**src/rtl/uart_baud_gen.sv**
```systemverilog
// UART bit-timing generator: preset or custom divisor, frame state machine with
// registered mid-bit sample tick, end-of-bit tick, bit index and frame-done pulse.
module uart_baud_gen #(
  parameter int CLK_FREQ   = 50000000,
  parameter int CNT_W      = 16,
  parameter int FRAME_BITS = 10
) (
  input  logic             clk,
  input  logic             rst_n,
  input  logic             baud_start,
  input  logic [2:0]       baud_sel,
  input  logic [CNT_W-1:0] custom_div,
  output logic             mid_tick,
  output logic             bit_tick,
  output logic [3:0]       bit_idx,
  output logic             frame_done,
  output logic             busy
);

  typedef enum logic [1:0] {IDLE, RUN, DONE} state_t;

  localparam logic [CNT_W-1:0] DIV_9600   = CNT_W'(CLK_FREQ / 9600 - 1);
  localparam logic [CNT_W-1:0] DIV_19200  = CNT_W'(CLK_FREQ / 19200 - 1);
  localparam logic [CNT_W-1:0] DIV_38400  = CNT_W'(CLK_FREQ / 38400 - 1);
  localparam logic [CNT_W-1:0] DIV_57600  = CNT_W'(CLK_FREQ / 57600 - 1);
  localparam logic [CNT_W-1:0] DIV_115200 = CNT_W'(CLK_FREQ / 115200 - 1);
  localparam logic [CNT_W-1:0] MIN_DIV    = CNT_W'(3);
  localparam logic [3:0]       LAST_BIT   = 4'(FRAME_BITS - 1);

  state_t           state_q, state_d;
  logic [CNT_W-1:0] cont_q, cont_d;
  logic [CNT_W-1:0] div_q, div_d;
  logic [3:0]       bit_idx_q, bit_idx_d;
  logic             mid_tick_q, mid_tick_d;
  logic             bit_tick_q, bit_tick_d;
  logic             frame_done_q, frame_done_d;
  logic             busy_q, busy_d;

  logic [CNT_W-1:0] sel_div;
  logic [CNT_W-1:0] half_div;
  logic             at_half;
  logic             at_end;

  // Divisor captured only on frame entry; selects 5 and 6 fall back to 9600.
  always_comb begin
    sel_div = DIV_9600;
    case (baud_sel)
      3'd1:    sel_div = DIV_19200;
      3'd2:    sel_div = DIV_38400;
      3'd3:    sel_div = DIV_57600;
      3'd4:    sel_div = DIV_115200;
      3'd7:    sel_div = (custom_div < MIN_DIV) ? MIN_DIV : custom_div;
      default: sel_div = DIV_9600;
    endcase
  end

  assign half_div = div_q >> 1;
  assign at_half  = (cont_q == half_div);
  assign at_end   = (cont_q == div_q);

  always_comb begin
    state_d      = state_q;
    cont_d       = cont_q;
    div_d        = div_q;
    bit_idx_d    = bit_idx_q;
    mid_tick_d   = 1'b0;
    bit_tick_d   = 1'b0;
    frame_done_d = 1'b0;
    case (state_q)
      IDLE: begin
        if (baud_start) begin
          state_d   = RUN;
          div_d     = sel_div;
          cont_d    = '0;
          bit_idx_d = '0;
        end
      end
      RUN: begin
        // An abort suppresses any tick that would have matched on this edge.
        if (!baud_start) begin
          state_d   = IDLE;
          cont_d    = '0;
          bit_idx_d = '0;
        end else begin
          mid_tick_d = at_half;
          if (at_end) begin
            bit_tick_d = 1'b1;
            cont_d     = '0;
            if (bit_idx_q == LAST_BIT) begin
              state_d      = DONE;
              bit_idx_d    = '0;
              frame_done_d = 1'b1;
            end else begin
              bit_idx_d = bit_idx_q + 4'd1;
            end
          end else begin
            cont_d = cont_q + CNT_W'(1);
          end
        end
      end
      DONE: begin
        if (!baud_start) state_d = IDLE;
      end
      default: state_d = IDLE;
    endcase
    busy_d = (state_d == RUN);
  end

  always_ff @(posedge clk or negedge rst_n) begin
    if (!rst_n) begin
      state_q      <= IDLE;
      cont_q       <= '0;
      div_q        <= '0;
      bit_idx_q    <= '0;
      mid_tick_q   <= 1'b0;
      bit_tick_q   <= 1'b0;
      frame_done_q <= 1'b0;
      busy_q       <= 1'b0;
    end else begin
      state_q      <= state_d;
      cont_q       <= cont_d;
      div_q        <= div_d;
      bit_idx_q    <= bit_idx_d;
      mid_tick_q   <= mid_tick_d;
      bit_tick_q   <= bit_tick_d;
      frame_done_q <= frame_done_d;
      busy_q       <= busy_d;
    end
  end

  assign mid_tick   = mid_tick_q;
  assign bit_tick   = bit_tick_q;
  assign bit_idx    = bit_idx_q;
  assign frame_done = frame_done_q;
  assign busy       = busy_q;

endmodule

```
**config.mk**
```make
export PLATFORM = ihp-sg13g2
export DESIGN_NAME = uart_baud_gen
export DESIGN_NICKNAME = d
export VERILOG_FILES = /design/src/rtl/uart_baud_gen.sv
export SDC_FILE = /design/constraint.sdc
export NUM_CORES = 1
export LEC_CHECK = 0
export ABC_AREA = 1
export BUFFER_PORTS_ARGS = -buffer_cell sg13g2_buf_4
export CORE_MARGIN = 18
export CORE_UTILIZATION = 50
export DETAILED_ROUTE_END_ITERATION = 8
export GPL_TIMING_DRIVEN = 0
export PLACE_DENSITY_LB_ADDON = 0.1
export REMOVE_ABC_BUFFERS = 1
export SLEW_MARGIN = 20
export SYNTH_ARGS = -nofsm -noshare
export SYNTH_HDL_FRONTEND = slang
export SYNTH_SLANG_ARGS = --single-unit
export TNS_END_PERCENT = 10
```
**constraint.sdc**
```tcl
create_clock -name clk -period 2.2 [get_ports clk]
set_clock_uncertainty 0.1 [all_clocks]
set_input_delay 0.33 -clock clk [delete_from_list [all_inputs] [get_ports clk]]
set_output_delay 0.33 -clock clk [all_outputs]
set_load 0.02 [all_outputs]
```
**ihp-sg13g2_excerpts/config.mk**
```make
# Some lines of ihp-sg13g2/config.mk
# A value set with ?= is a default, which the design's own settings replace.
export DONT_USE_CELLS += \
sg13g2_lgcp_1 \
sg13g2_sighold \
sg13g2_slgcp_1 \
sg13g2_dfrbp_2
export IO_PLACER_V ?= Metal2
export IO_PLACER_H ?= Metal3
export MIN_ROUTING_LAYER    ?= Metal2
export MAX_ROUTING_LAYER    ?= Metal5
```
**ihp-sg13g2_excerpts/tech.lef**
```lef
# Some lines of ihp-sg13g2/lef/sg13g2_tech.lef
LAYER Metal2
  TYPE ROUTING ;
  DIRECTION VERTICAL ;
  PITCH 0.48 ;
  WIDTH 0.20 ;
END Metal2
LAYER Metal3
  TYPE ROUTING ;
  DIRECTION HORIZONTAL ;
  PITCH 0.42 ;
  WIDTH 0.20 ;
END Metal3
LAYER Metal4
  TYPE ROUTING ;
  DIRECTION VERTICAL ;
  PITCH 0.48 ;
  WIDTH 0.20 ;
END Metal4
LAYER Metal5
  TYPE ROUTING ;
  DIRECTION HORIZONTAL ;
  PITCH 0.42 ;
  WIDTH 0.20 ;
END Metal5
# Some lines of ihp-sg13g2/lef/sg13g2_stdcell.lef
SITE CoreSite
  CLASS CORE ;
  SIZE 0.48 BY 3.78 ;
END CoreSite
```
**ihp-sg13g2_excerpts/setRC.tcl**
```tcl
# Some lines of ihp-sg13g2/setRC.tcl
# kohm/um and pF/um, for estimates until the routed wires are extracted.
set_layer_rc -layer Metal2 -resistance 2.53519E-03 -capacitance 1.69121E-04
set_layer_rc -layer Metal3 -resistance 1.54329E-03 -capacitance 1.82832E-04
set_layer_rc -layer Metal4 -resistance 6.31424E-04 -capacitance 1.66454E-04
set_layer_rc -layer Metal5 -resistance 6.84051E-04 -capacitance 8.57431E-05
set_wire_rc -signal -resistance 2.07259E-03 -capacitance 1.73072E-04
set_wire_rc -clock -resistance 2.48603E-03 -capacitance 1.44812E-04
```
**ihp-sg13g2_excerpts/cells.lib**
```liberty
/* Excerpt of the cell library that the flow read, with its values unchanged. Cells: for some kinds
   of gate, the type with the most total area after synthesis of the first run. Some cells of the
   worst setup path after layout of the first run are included. Delay tables are given for some arcs
   of that path, cut to the rows and columns near its slews and loads. Of an arc's conditions, only
   those that set its delay on the path are kept. The other tables are samples, cut to their first
   index points. Other cells, attributes and tables are omitted. */
/* ihp-sg13g2/lib/sg13g2_stdcell_typ_1p20V_25C.lib */
library (sg13g2_stdcell_typ_1p20V_25C) {
  delay_model : table_lookup;
  capacitive_load_unit (1,pf);
  leakage_power_unit : "1pW";
  time_unit : "1ns";
  voltage_unit : "1V";
  nom_temperature : 25;
  nom_voltage : 1.2;
  operating_conditions (sg13g2_stdcell_typ_1p20V_25C) {
    process : 1;
    temperature : 25;
    voltage : 1.2;
  }
  power_lut_template (POWER_7x7ds1) {
    variable_1 : input_transition_time;
    variable_2 : total_output_net_capacitance;
  }
  lu_table_template (TIMING_DELAY_7x7ds1) {
    variable_1 : input_net_transition;
    variable_2 : total_output_net_capacitance;
  }
  power_lut_template (passive_POWER_7x1ds1) {
    variable_1 : input_transition_time;
  }
  cell (sg13g2_a22oi_1) {
    area : 10.8486;
    pin (Y) {
      direction : "output";
      function : "!((A1*A2)+(B1*B2))";
      timing () {
        related_pin : "B1";
        timing_sense : negative_unate;
        timing_type : combinational;
        when : "(A1 * !A2)";
        cell_fall (TIMING_DELAY_7x7ds1) {
          index_1 ("0.0186, 0.0966, 0.174");
          index_2 ("0.001, 0.0234, 0.039");
          values ( \
            "0.0392895, 0.132523, 0.196442", \
            "0.0650739, 0.169775, 0.234439", \
            "0.0807496, 0.201356, 0.269038" \
          );
        }
      }
    }
    pin (A1) {
      direction : "input";
      capacitance : 0.00310361;
    }
    pin (A2) {
      direction : "input";
      capacitance : 0.00309569;
    }
    pin (B1) {
      direction : "input";
      capacitance : 0.00303787;
    }
    pin (B2) {
      direction : "input";
      capacitance : 0.00301539;
    }
  }
  cell (sg13g2_buf_1) {
    area : 7.2576;
    pin (X) {
      direction : "output";
      function : "A";
      timing () {
        related_pin : "A";
        timing_sense : positive_unate;
        timing_type : combinational;
        cell_fall (TIMING_DELAY_7x7ds1) {
          index_1 ("0.0186, 0.0966, 0.174");
          index_2 ("0.0234, 0.039, 0.0648, 0.108");
          values ( \
            "0.107891, 0.142774, 0.200168, 0.296146", \
            "0.142136, 0.177085, 0.234525, 0.330515", \
            "0.163464, 0.198522, 0.256115, 0.352066" \
          );
        }
      }
    }
    pin (A) {
      direction : "input";
      capacitance : 0.00226339;
    }
  }
  cell (sg13g2_dfrbpq_1) {
    area : 48.9888;
    cell_leakage_power : 510.516;
    pin (Q) {
      direction : "output";
      function : "IQ";
      timing () {
        related_pin : "CLK";
        timing_sense : non_unate;
        timing_type : rising_edge;
        cell_fall (TIMING_DELAY_7x7ds1) {
          index_1 ("0.0186, 0.0966");
          index_2 ("0.001, 0.0234");
          values ( \
            "0.154285, 0.209118", \
            "0.191894, 0.246853" \
          );
        }
      }
    }
    pin (CLK) {
      direction : "input";
      capacitance : 0.00276968;
      internal_power () {
        rise_power (passive_POWER_7x1ds1) {
          index_1 ("0.0186, 0.0966, 0.174");
          values ( \
            "0.0110468, 0.0106605, 0.0106869" \
          );
        }
      }
    }
    pin (D) {
      direction : "input";
      capacitance : 0.00141962;
    }
    pin (RESET_B) {
      direction : "input";
      capacitance : 0.00508666;
    }
    ff (IQ,IQN) {
      clear : "RESET_B'";
      clocked_on : "CLK";
      next_state : "D";
    }
  }
  cell (sg13g2_inv_1) {
    area : 5.4432;
    cell_leakage_power : 63.0032;
    pin (Y) {
      direction : "output";
      function : "!(A)";
      timing () {
        related_pin : "A";
        timing_sense : negative_unate;
        timing_type : combinational;
        cell_fall (TIMING_DELAY_7x7ds1) {
          index_1 ("0.174, 0.3294");
          index_2 ("0.001, 0.0234, 0.039");
          values ( \
            "0.0504068, 0.151895, 0.196172", \
            "0.0639681, 0.20284, 0.259958" \
          );
        }
      }
    }
    pin (A) {
      direction : "input";
      capacitance : 0.00286745;
    }
  }
  cell (sg13g2_nand2_1) {
    area : 7.2576;
    cell_leakage_power : 81.2456;
    pin (Y) {
      direction : "output";
      function : "!(A*B)";
    }
    pin (A) {
      direction : "input";
      capacitance : 0.00288593;
    }
    pin (B) {
      direction : "input";
      capacitance : 0.00297812;
    }
  }
  cell (sg13g2_nand2_2) {
    area : 10.8864;
    pin (Y) {
      direction : "output";
      function : "!(A*B)";
      timing () {
        related_pin : "A";
        timing_sense : negative_unate;
        timing_type : combinational;
        cell_fall (TIMING_DELAY_7x7ds1) {
          index_1 ("0.0186, 0.0966, 0.174");
          index_2 ("0.001, 0.0468");
          values ( \
            "0.027759, 0.128487", \
            "0.0486642, 0.169885", \
            "0.0604594, 0.205843" \
          );
        }
      }
    }
    pin (A) {
      direction : "input";
      capacitance : 0.00559162;
    }
    pin (B) {
      direction : "input";
      capacitance : 0.00571313;
    }
  }
  cell (sg13g2_nor2_1) {
    area : 7.2576;
    cell_leakage_power : 82.9235;
    pin (Y) {
      direction : "output";
      function : "!(A+B)";
      timing () {
        related_pin : "B";
        timing_sense : negative_unate;
        timing_type : combinational;
        cell_rise (TIMING_DELAY_7x7ds1) {
          index_1 ("0.0186, 0.0966, 0.174");
          index_2 ("0.001, 0.0234, 0.039");
          values ( \
            "0.0354437, 0.167884, 0.257977", \
            "0.0583183, 0.203188, 0.293381", \
            "0.0706742, 0.236449, 0.327929" \
          );
        }
      }
      internal_power () {
        related_pin : "B";
        rise_power (POWER_7x7ds1) {
          index_1 ("0.0186, 0.0966");
          index_2 ("0.001, 0.0234, 0.039");
          values ( \
            "0.00214703, 0.00254861, 0.00255102", \
            "0.00206685, 0.00230515, 0.00233929" \
          );
        }
      }
    }
    pin (A) {
      direction : "input";
      capacitance : 0.00304068;
    }
    pin (B) {
      direction : "input";
      capacitance : 0.00291906;
    }
  }
}
```
# Use of the excerpt's cells after synthesis of the first run

Instances and area:

| cell type                     | count | area (sq um) |
|---|---|---|
| dfrbpq_1                      | 41    | 2008.5 |
| nor2_1                        | 41    | 297.6 |
| inv_1                         | 44    | 239.5 |
| nand2_1                       | 28    | 203.2 |
| a22oi_1                       | 15    | 162.7 |
| nand2_2                       | 3     | 32.7 |
| buf_1                         | 3     | 21.8 |
| types not in the excerpt (17) | 110   | 1179.4 |
| total                         | 285   | 4145.3 |

# Cell delays on the worst setup path of the routed design of the first run

Loads are pin plus wire capacitance. Wire resistance can move a delay away from a plain table lookup.

Kind: register to register
Clock arrival at the launching flip-flop: 0.2280 ns

Arc by arc:

| cell type | pins     | edge in and out | wire delay to the input (ns) | input transition (ns) | output load (pF) | arc delay (ns) |
|---|---|---|---|---|---|---|
| dfrbpq_1  | CLK to Q | rise to fall    | 0.0000                       | 0.0464                | 0.0161           | 0.2047 |
| inv_4     | A to Y   | fall to rise    | 0.0002                       | 0.0575                | 0.0118           | 0.0333 |
| nand2_2   | A to Y   | rise to fall    | 0.0002                       | 0.0259                | 0.0169           | 0.0654 |
| nor2_2    | B to Y   | fall to rise    | 0.0001                       | 0.0608                | 0.0496           | 0.1937 |
| inv_1     | A to Y   | rise to fall    | 0.0021                       | 0.2171                | 0.0024           | 0.0611 |
| buf_1     | A to X   | fall to fall    | 0.0000                       | 0.0450                | 0.0440           | 0.1648 |
| buf_1     | A to X   | fall to fall    | 0.0006                       | 0.1408                | 0.0270           | 0.1622 |
| buf_1     | A to X   | fall to fall    | 0.0003                       | 0.0904                | 0.0310           | 0.1564 |
| nor2_1    | B to Y   | fall to rise    | 0.0002                       | 0.1019                | 0.0343           | 0.2680 |
| inv_1     | A to Y   | rise to fall    | 0.0006                       | 0.2925                | 0.0123           | 0.1265 |
| nor2_1    | B to Y   | fall to rise    | 0.0000                       | 0.0932                | 0.0054           | 0.0853 |
| a22oi_1   | B1 to Y  | rise to fall    | 0.0001                       | 0.0730                | 0.0021           | 0.0621 |

Data arrival time: 1.8158 ns
Required time: 2.2068 ns
Setup slack: 0.3910 ns

==> results of run 1 <==
-- power groups by stage --
stage	logic, W	registers [W]	clock network, W
floorplan	0.000202	0.00120	0
global placement	0.000286	0.00122	0
detailed placement	0.000299	0.00122	0
CTS	0.000301	0.00121	0.000348
global route	0.000344	0.00122	0.000381
finish	0.000303	0.00121	0.000338
-- sequential cells by signal (all words and copies together), names as in the netlist --
name and count:
bit_tick 1, mid_tick 1, div_q 16, cont_q 16, state_q 1, bit_idx 4
frame_done 1, busy 1
-- worst reg2reg max path, stage delays in order (launching register included) --
cell	delay [ns]
dfrbpq_1	0.20
inv_4	0.03
nand2_2	0.07
nor2_2	0.19
inv_1	0.06
buf_1	0.16
buf_1	0.16
buf_1	0.16
nor2_1	0.27
inv_1	0.13
nor2_1	0.09
a22oi_1	0.06
-- cell usage in the layout, fill, tap and decap left out, types with 12 or more instances in the layout --
master    synthesis  layout
buf_4             0      38
nor3_1           18      18
xor2_1           13      13
nor2_1           41      40
nand2_1          28      28
dfrbpq_1         41      41
o21ai_1          16      16
buf_1             3      12
a21oi_1          12      12
inv_1            44      51
a22oi_1          15      15
-- what timing repair did --
item,CTS,global route
setup buffers,0,0
resized for setup,0,1
endpoints found under the setup margin,0,1
endpoints found under the hold margin,0,0
-- final cells by class --
class / instances / area share
inverter: 45 / 0.0521
multi-input combinational: 196 / 0.389
clock buffer: 9 / 0.0272
sequential: 41 / 0.418
timing repair buffer: 41 / 0.106
clock inverter: 7 / 0.00793
-- per-stage QoR --
step	setup TNS [ns]	worst slack (ns)	instance area (µm²)	util
2_1_floorplan	0	0.671	4120	-
3_3_place_gp	-0.0103	-0.0103	4550	0.576
3_5_place_dp	0	0.00480	4630	0.587
4_1_cts	0	0.175	4800	0.609
5_1_grt	0	0.183	4800	0.609
6_report	0	0.391	4800	0.609
-- cells by family after synthesis --
logic type,after synthesis,synth area share
and+or+nand+nor,130,0.270
buffers and inverters,48,0.0657
xor gates and xnor gates,18,0.0630
DFF,41,0.485
AOI/OAI and AO/OA,48,0.117
-- worst paths after layout --
check / start / end / slack [ns] / depth (start not counted)
max: state_q[1]$_DFF_PN0_ / div_q[0]$_DFFE_PN0P_ / 0.39 / 11
max in group asynchronous: rst_n / bit_tick$_DFF_PN0_ / 1.15 / 4
min reg2reg: bit_idx[2]$_DFFE_PN0P_ / bit_idx[2]$_DFFE_PN0P_ / 0.20 / 2
min: custom_div[14] / div_q[14]$_DFFE_PN0P_ / 0.17 / 3
max reg2reg: state_q[1]$_DFF_PN0_ / div_q[0]$_DFFE_PN0P_ / 0.39 / 11
min in group asynchronous: rst_n / cont_q[7]$_DFFE_PN0P_ / 0.49 / 3
-- metal layers --
layer,up-vias,global-route usage,share of wire
Metal1,1089,-,-
Metal2,940,0.186,0.51
Metal3,35,0.118,0.46
Metal4,0,0,0.036
Metal5,-,0,0
==> summary.md, run 1 <==
| Metric | Value |
|---|---|
| Status | `completed` |
| CTS tree | `done` |
| First-pass GRT wire length | `13000 µm` |
| Slew Limit Fails | `0` |
| Syn-to-layout area delta | `15.9%` |
| CP endpoint kind | `flip-flop` |
| Avg Vias per Cell | `6.09` |
| Site Rows | `23` |
| FF+latch count, synth | `41` |
| Pleak | `211 nW` |
| Post-synth top flop | `dfrbpq_1` |
| Root buffer cell | `buf_4` |
| Buf+Inv Stages, Crit Path | `6` |
| Core Area | `7890 µm²` |
| Pins over their fanout limit | `0` |
| CP Cell Sequence | `inv_4 -> nand2_2 -> nor2_2 -> inv_1 -> buf_1 -> buf_1 -> buf_1 -> nor2_1 -> inv_1 -> nor2_1 -> a22oi_1` |
| Largest net degree at the start of global routing | `9` |
| GP Congestion | `0.497` |
| Fmax | `553 MHz` |
| Seq. cell area | `2010 µm²` |
| Most numerous cell in the Yosys netlist | `inv_1` |
| RSZ-0062 raised after global routing | `no` |
| Worst skew pair latency | `0.23 ns` |
| Count of final hold-check violations | `0` |
| Synth cell types | `24` |
| Startpoint types | `flip-flop` |
| Grt total ovfl | `0` |
| Ant diodes | `0` |
| Register area share after synthesis | `0.485` |
| Final std cells w/o fill | `339` |
| Total CTS buffers | `9` |
| Crit share post-route | `0.822` |
| Most used cell, CP | `buf_1` |
| Net Sw Frac | `0.226` |
| Tap cells | `0` |
| Max_cap viols | `0` |
| # fillers | `446` |
| Pwr Density | `385 nW/µm²` |
| Final HPWL DP | `6300 µm` |
| Worst Hold Class | `in -> reg` |
| Dominant cell type by area after synthesis | `dfrbpq_1` |
| Psw | `0.000418 W` |
| Sequential Power Share | `0.653` |
| CTS sink count | `41` |
| Die Y-Extent | `127 µm` |
| Vias in the first global route | `2082` |
| Internal portion of total power | `0.00143 W` |
| WL/cell | `23.6 µm` |
| Initial antenna violation count | `0` |
| Total GRT Usage | `0.0741` |
| Top cells by area, synth | `dfrbpq_1 48%, nor2_1 7.2%, inv_1 5.8%` |
| H-tree depth | `3` |
| Final setup fails | `0` |
| Crit path largest cell delay | `0.27 ns` |
| Slew @ Worst Pin | `0.293 ns` |
| Top-level I/O count | `30` |
| VDD IR-drop max | `0.00337 V` |
| WL Metal4 | `288 µm` |
| Metal3 Wirelength | `3640 µm` |
| Total Nets Final | `356` |
| Drt total wl | `7990 µm` |
| Synth cell count leaders | `44 x inv_1, 41 x dfrbpq_1, 41 x nor2_1` |
| Hold buffer count at cts | `0` |
| Syn Inst Count | `285` |
| Number of remaining DRC errors | `0` |
| Clock Power Share | `0.183` |
| WL Metal2 | `4060 µm` |
| Initial Utilization | `0.526` |
| Multi-input logic area | `1870 µm²` |
| 1st-pass router iterations | `4` |
| Via count | `2064` |
| Worst hold margin | `0.170 ns` |
| Die area | `16100 µm²` |
| Gate power share | `0.164` |
| WP data arrival | `1.82 ns` |
| Critical-path top delay cell | `nor2_1` |
| Synthesis Warnings | `1` |
| Post-synth top area share | `0.485` |
| Total Power | `0.00185 W` |
| DP Cell Count | `323` |
| Data required time at the worst endpoint | `2.21 ns` |
| Die width | `127 µm` |
| Final ANT Viol Nets | `0` |
| Synth Area per Inst | `14.5 µm²` |
| Worst Setup Path Type | `reg -> reg` |
| IO Port Bufs | `29` |
| Family with the most delay on the worst path | `buffers and inverters` |
| DR iter-0 viols | `136` |
| Synth Cell Area | `4150 µm²` |
| Tmin final | `1.81 ns` |
| CP max FO | `8` |
| Clk buf depth | `2` |
| Headroom to the max-slew limit | `0.883` |
| Share of layout cells above drive strength 1 | `0.142` |
| CTS clock-pin slew for the worst setup and hold paths | `0.05 ns` |
Power figures use the tool's default switching activity.
==> inputs of run 2 (changes only) <==
==> constraint.sdc (replaced) <==
create_clock -name clk -period 1.7 [get_ports clk]
set_clock_uncertainty 0.1 [all_clocks]
set_input_delay 0.255 -clock clk [delete_from_list [all_inputs] [get_ports clk]]
set_output_delay 0.255 -clock clk [all_outputs]
set_load 0.02 [all_outputs]
==> run 2 against run 1 <==
- utilization is 2.2 points higher
- global-route usage is essentially flat
- critical path depth down 2
- maximum frequency rose by 13%
- sequential cell count is the same
- hold slack worse by 0.072 ns
- sequential power up 30%
- final cell count grew 4.1%
- register-to-register slack got worse by 0.30 ns
- worst setup slack worse by 0.30 ns
- clock power up 30%
- sequential share of layout area fell by 1.2 points
==> summary.md, run 2 (synthesized netlist as in run 1, its figures left out) <==
| Metric | Value |
|---|---|
| Sequential Power Share | `0.648 (-0.005)` |
| Clock Power Share | `0.181 (-0.002)` |
| Ant diodes | `0 (unchanged)` |
| Startpoint types | `flip-flop` |
| DR iter-0 viols | `140 (+2.9%)` |
| PnR worst setup slack | `0.0945 ns (-0.297 ns)` |
| GP Congestion | `0.497 (unchanged)` |
| Worst Setup Path Type | `reg -> reg` |
| Initial Utilization | `0.526 (unchanged)` |
| Max_cap viols | `0 (unchanged)` |
| Status | `completed` |
| CTS sink count | `41 (unchanged)` |
| Final setup fails | `0 (unchanged)` |
| Internal portion of total power | `0.00188 W (+31%)` |
| Final ANT Viol Nets | `0 (unchanged)` |
| Vias in the first global route | `2080 (-0.096%)` |
| Count of final hold-check violations | `0 (unchanged)` |
| Leading cell types in the layout, fill and taps excluded | `48 x inv_1, 40 x buf_4, 39 x nor2_1, 33 x dfrbpq_1, 28 x nand2_1` |
| Hold buffer count at cts | `0 (unchanged)` |
| Slew Limit Fails | `0 (unchanged)` |
| First-pass GRT wire length | `13000 µm (+0.17%)` |
| Worst reg-to-reg setup slack | `0.09 ns (-0.30 ns)` |
| Avg Vias per Cell | `5.96 (-2.1%)` |
| Net Sw Frac | `0.226 (about the same)` |
| Worst Hold Class | `in -> reg` |
| Worst skew pair latency | `0.23 ns (about the same)` |
| Psw | `0.000548 W (+31%)` |
| CTS tree | `done` |
| Site Rows | `23 (unchanged)` |
| WHS Path Cells | `3 (unchanged)` |
| Tmin final | `1.61 ns (-0.203 ns)` |
| WL/cell | `23.4 µm (-0.86%)` |
| Die Y-Extent | `127 µm (unchanged)` |
| WP data arrival | `1.60 ns (-0.22 ns)` |
| Pins over their fanout limit | `0 (unchanged)` |
| Worst hold margin | `0.0987 ns (-0.0716 ns)` |
| 1st-pass router iterations | `4 (unchanged)` |
| Slew @ Worst Pin | `0.238 ns (-0.0548 ns)` |
| Grt total ovfl | `0 (unchanged)` |
| Final HPWL DP | `6300 µm (unchanged)` |
| H-tree depth | `3 (unchanged)` |
| CP endpoint kind | `flip-flop` |
| RSZ-0062 raised after global routing | `yes` |
| Pwr Density | `487 nW/µm² (+26%)` |
| VDD IR-drop max | `0.00553 V (+64%)` |
| IO Port Bufs | `29 (unchanged)` |
| Multi-input logic area | `1890 µm² (+0.87%)` |
| # fillers | `437 (-2.0%)` |
| R2R cell count | `9 (-2)` |
| Die area | `16100 µm² (unchanged)` |
| Headroom to the max-slew limit | `0.905 (+0.0219)` |
| Total CTS buffers | `9 (unchanged)` |
| Largest net degree at the start of global routing | `9 (unchanged)` |
| Total Nets Final | `370 (+3.9%)` |
| Seq. cell area | `2020 µm² (+0.72%)` |
| Data required time at the worst endpoint | `1.70 ns (-0.51 ns)` |
| Tap cells | `0 (unchanged)` |
| Layout Utilization | `0.631 (+0.0219)` |
| Total GRT Usage | `0.0742 (about the same)` |
| Syn-to-layout area delta | `20.0%` |
| Pleak | `202 nW (-4.0%)` |
| Most common cell after layout, fill and taps aside | `inv_1` |
| Number of remaining DRC errors | `0 (unchanged)` |
| Clk buf depth | `2 (unchanged)` |
| Root buffer cell | `buf_4` |
| CP max FO | `7 (-1)` |
| Initial antenna violation count | `0 (unchanged)` |
| Gate power share | `0.171 (+0.007)` |
| Share of layout cells above drive strength 1 | `0.190 (+0.0482)` |
| Fmax | `623 MHz (+13%)` |
| Core Area | `7890 µm² (unchanged)` |
| Drt total wl | `8250 µm (+3.2%)` |
| Top-level I/O count | `30 (unchanged)` |
| Setup TNS | `0 ns (unchanged)` |
| CTS clock-pin slew for the worst setup and hold paths | `0.04 ns (about the same)` |
| Via count | `2105 (+2.0%)` |
| Die width | `127 µm (unchanged)` |
| Setup Slack @ Placement | `-0.420 ns (-0.425 ns)` |
| Crit share post-route | `0.944 (+0.122)` |
[run 2: changes by cell type in the layout (fill, tap and decap cells not counted), moves of 3 or more]
cell	before	now
inv_1	51	48
buf_1	12	21
dfrbpq_2	0	8
inv_2	0	3
dfrbpq_1	41	33
[run 2: area by class of cell]
class / count / area share
Sequential cell: 41 / 0.406
Multi-Input combinational cell: 196 / 0.379
Clock inverter: 7 / 0.00766
Timing Repair Buffer: 55 / 0.129
Inverter: 45 / 0.0514
Clock buffer: 9 / 0.0262
[run 2: path summary, 6_finish.rpt]
path                                             start                      to
max in group asynchronous                        rst_n      bit_tick$_DFF_PN0_
min in group asynchronous                        rst_n   cont_q[7]$_DFFE_PN0P_
worst max register to register    state_q[1]$_DFF_PN0_  cont_q[13]$_DFFE_PN0P_
worst min-delay path                    custom_div[14]   div_q[14]$_DFFE_PN0P_
worst max-delay path              state_q[1]$_DFF_PN0_  cont_q[13]$_DFFE_PN0P_
worst min register to register  bit_idx[2]$_DFFE_PN0P_  bit_idx[2]$_DFFE_PN0P_
[run 2: stage by stage]
stage	instance area, µm²	cells	power (W)
after global placement	4550	311	0.00195
after detailed placement	4630	323	0.00197
after floorplan	4120	282	0.00182
after CTS	4810	339	0.00241
after global routing	4980	353	0.00255
final	4980	353	0.00243
[run 2: timing repair]
| item | 4_1_cts | 5_1_grt |
|---|---|---|
| pin swaps | 0 | 7 |
| gates resized for setup | 3 | 17 |
| endpoints found under the setup margin | 17 | 21 |
| setup buffers | 0 | 14 |
| endpoints found under the hold margin | 0 | 0 |
[run 2: power by group through the flow]
stage               logic, W  clock network, W  registers (W)
detailed placement  0.000387                 0        0.00158
global placement    0.000370                 0        0.00158
CTS                 0.000392          0.000451        0.00157
floorplan           0.000261                 0        0.00155
finish              0.000416          0.000438        0.00157
global route        0.000469          0.000494        0.00159
[run 2: critical path, cell delays in order (launching register included)]
cell and delay [ns]:
dfrbpq_2 0.20, inv_4 0.03, nand2_2 0.06, nand2_2 0.09, nand4_1 0.23, nor3_2 0.21
nand4_1 0.23, nor3_2 0.17, nor2_1 0.07, nor3_2 0.09
[run 2: routing by layer]
metal   global-route usage  wire length [µm]  up-vias
Metal3               0.118              3690       50
Metal5                   0                 0        -
Metal1                   -                 -     1117
Metal4                   0               292        0
Metal2               0.187              4260      938
==> inputs of run 3 (changes only) <==
--- a/config.mk
+++ b/config.mk
@@ -11,7 +11,7 @@
 export CORE_UTILIZATION = 50
 export DETAILED_ROUTE_END_ITERATION = 8
 export GPL_TIMING_DRIVEN = 0
-export PLACE_DENSITY_LB_ADDON = 0.1
+export PLACE_DENSITY = 0.72
 export REMOVE_ABC_BUFFERS = 1
 export SLEW_MARGIN = 20
 export SYNTH_ARGS = -nofsm -noshare
==> run 3 against run 2 <==
- sequential cell count is the same
- die area unchanged
- register-to-register slack better by 0.04 ns
- largest cell class unchanged
- largest power group unchanged
==> summary.md, run 3 (synthesized netlist as in run 1, its figures left out) <==
| Metric | Value |
|---|---|
| Total Nets Final | `358 (-3.2%)` |
| Layout Utilization | `0.613 (-0.0179)` |
| First-pass GRT wire length | `12700 µm (-2.2%)` |
| Initial antenna violation count | `0 (unchanged)` |
| CP endpoint kind | `flip-flop` |
| CTS sink count | `41 (unchanged)` |
| WP data arrival | `1.57 ns (-0.03 ns)` |
| Pins over their fanout limit | `0 (unchanged)` |
| Largest net degree at the start of global routing | `9 (unchanged)` |
| IO Port Bufs | `29 (unchanged)` |
| CTS tree | `done` |
| Via count | `2070 (-1.7%)` |
| Pleak | `212 nW (+5.1%)` |
| Tmin final | `1.57 ns (-0.0364 ns)` |
| Die area | `16100 µm² (unchanged)` |
| Max_cap viols | `0 (unchanged)` |
| 1st-pass router iterations | `4 (unchanged)` |
| Headroom to the max-slew limit | `0.889 (-0.0159)` |
| Die Y-Extent | `127 µm (unchanged)` |
| Initial Utilization | `0.526 (unchanged)` |
| DR iter-0 viols | `156 (+11%)` |
| Vias in the first global route | `2068 (-0.58%)` |
| Fmax | `637 MHz (+2.3%)` |
| Final std cells w/o fill | `341 (-3.4%)` |
| GP Congestion | `0.508 (+2.3%)` |
| Data required time at the worst endpoint | `1.70 ns (about the same)` |
| Total GRT Usage | `0.0710 (-0.00320)` |
| Slew Limit Fails | `0 (unchanged)` |
| Final HPWL DP | `6180 µm (-1.8%)` |
| Tap cells | `0 (unchanged)` |
| Count of final hold-check violations | `0 (unchanged)` |
| Share of layout cells above drive strength 1 | `0.158 (-0.0314)` |
| Core Area | `7890 µm² (unchanged)` |
| H-tree depth | `3 (unchanged)` |
| Ant diodes | `0 (unchanged)` |
| Final ANT Viol Nets | `0 (unchanged)` |
| Syn-to-layout area delta | `16.6%` |
| Final instance area | `4840 µm² (-2.8%)` |
| Grt total ovfl | `0 (unchanged)` |
| Leading cell types in the layout, fill and taps excluded | `50 x inv_1, 40 x nor2_1, 39 x dfrbpq_1, 39 x buf_4, 28 x nand2_1` |
| Most common cell after layout, fill and taps aside | `inv_1` |
| Root buffer cell | `buf_4` |
| Pwr Density | `494 nW/µm² (+1.4%)` |
| CTS clock-pin slew for the worst setup and hold paths | `0.04 ns (about the same)` |
| Startpoint types | `flip-flop` |
| Number of remaining DRC errors | `0 (unchanged)` |
| Post-Place Cell Area | `4630 µm² (unchanged)` |
| Crit share post-route | `0.923 (-0.0214)` |
| RSZ-0062 raised after global routing | `yes` |
| WL/cell | `22.7 µm (-2.8%)` |
| Top-level I/O count | `30 (unchanged)` |
| Slew @ Worst Pin | `0.278 ns (+0.0398 ns)` |
| CP max FO | `8 (+1)` |
| Worst skew pair latency | `0.22 ns (about the same)` |
| Site Rows | `23 (unchanged)` |
| DP Cell Count | `323 (unchanged)` |
| Status | `completed` |
| Total CTS buffers | `9 (unchanged)` |
| # fillers | `422 (-3.4%)` |
| Drt total wl | `7750 µm (-6.1%)` |
| Final setup fails | `0 (unchanged)` |
| Avg Vias per Cell | `6.07 (+1.8%)` |
| Worst Hold Class | `in -> reg` |
| Worst Setup Path Type | `reg -> reg` |
| Die width | `127 µm (unchanged)` |
| Clk buf depth | `2 (unchanged)` |
| VDD IR-drop max | `0.00423 V (-23%)` |
[run 3: what timing repair did]
| item | 4_1_cts | 5_1_grt |
|---|---|---|
| setup endpoints to repair | 4 | 12 |
| hold buffers | 0 | 0 |
| cloned | 0 | 0 |
| gates resized for setup | 1 | 5 |
| pin swaps | 0 | 1 |
| setup buffers | 0 | 2 |
[run 3: final cells by class]
cell class	count	area, µm²	share of cell area
Clock buffer	9	131	0.0270
Clock inverter	7	38.1	0.00788
Sequential cell	41	2010	0.416
Timing Repair Buffer	43	533	0.110
Multi-Input combinational cell	196	1870	0.386
Inverter	45	252	0.0522
[run 3: final timing paths]
path | start | end | slack, ns | cells past startpoint
min in group asynchronous | rst_n | cont_q[5]$_DFFE_PN0P_ | 0.29 | 2
max in group asynchronous | rst_n | div_q[4]$_DFFE_PN0P_ | 0.64 | 4
hold reg to reg | bit_idx[2]$_DFFE_PN0P_ | bit_idx[2]$_DFFE_PN0P_ | 0.22 | 2
setup / recovery | state_q[1]$_DFF_PN0_ | div_q[0]$_DFFE_PN0P_ | 0.13 | 9
setup reg to reg | state_q[1]$_DFF_PN0_ | div_q[0]$_DFFE_PN0P_ | 0.13 | 9
hold / removal | custom_div[14] | div_q[14]$_DFFE_PN0P_ | 0.1 | 3
[run 3: per-stage QoR]
stage	power (W)	setup TNS, ns	hold slack (ns)	setup slack [ns]
2_1_floorplan	0.00182	0	0.182	0.246
3_3_place_gp	0.00195	-3.34	0.192	-0.367
3_5_place_dp	0.00197	-1.04	0.204	-0.145
4_1_cts	0.00239	0	0.0854	0.0496
5_1_grt	0.00250	-0.0312	0.0748	-0.0159
6_report	0.00239	0	0.0984	0.131
[run 3: power breakdown]
group / internal (W) / switching [W]
Clock: 0.000207 / 0.000216
Combinational: 0.000181 / 0.000212
Sequential: 0.00147 / 0.0000992
[run 3: worst max-delay path, cell delays in order, from the launching register on]
cell and delay (ns):
dfrbpq_1 0.21, inv_4 0.03, nand2_2 0.07, nor2_2 0.19
inv_1 0.17, buf_1 0.17, nor2_1 0.26, inv_1 0.11
nor2_1 0.07, a22oi_1 0.06
[run 3: layer usage]
metal   global-route usage  vias to the layer above  wire length (µm)
Metal2               0.182                      905              3990
Metal5                   0                        -                26
Metal4             0.00208                        5               386
Metal1                   -                     1093                 -
Metal3               0.109                       67              3350
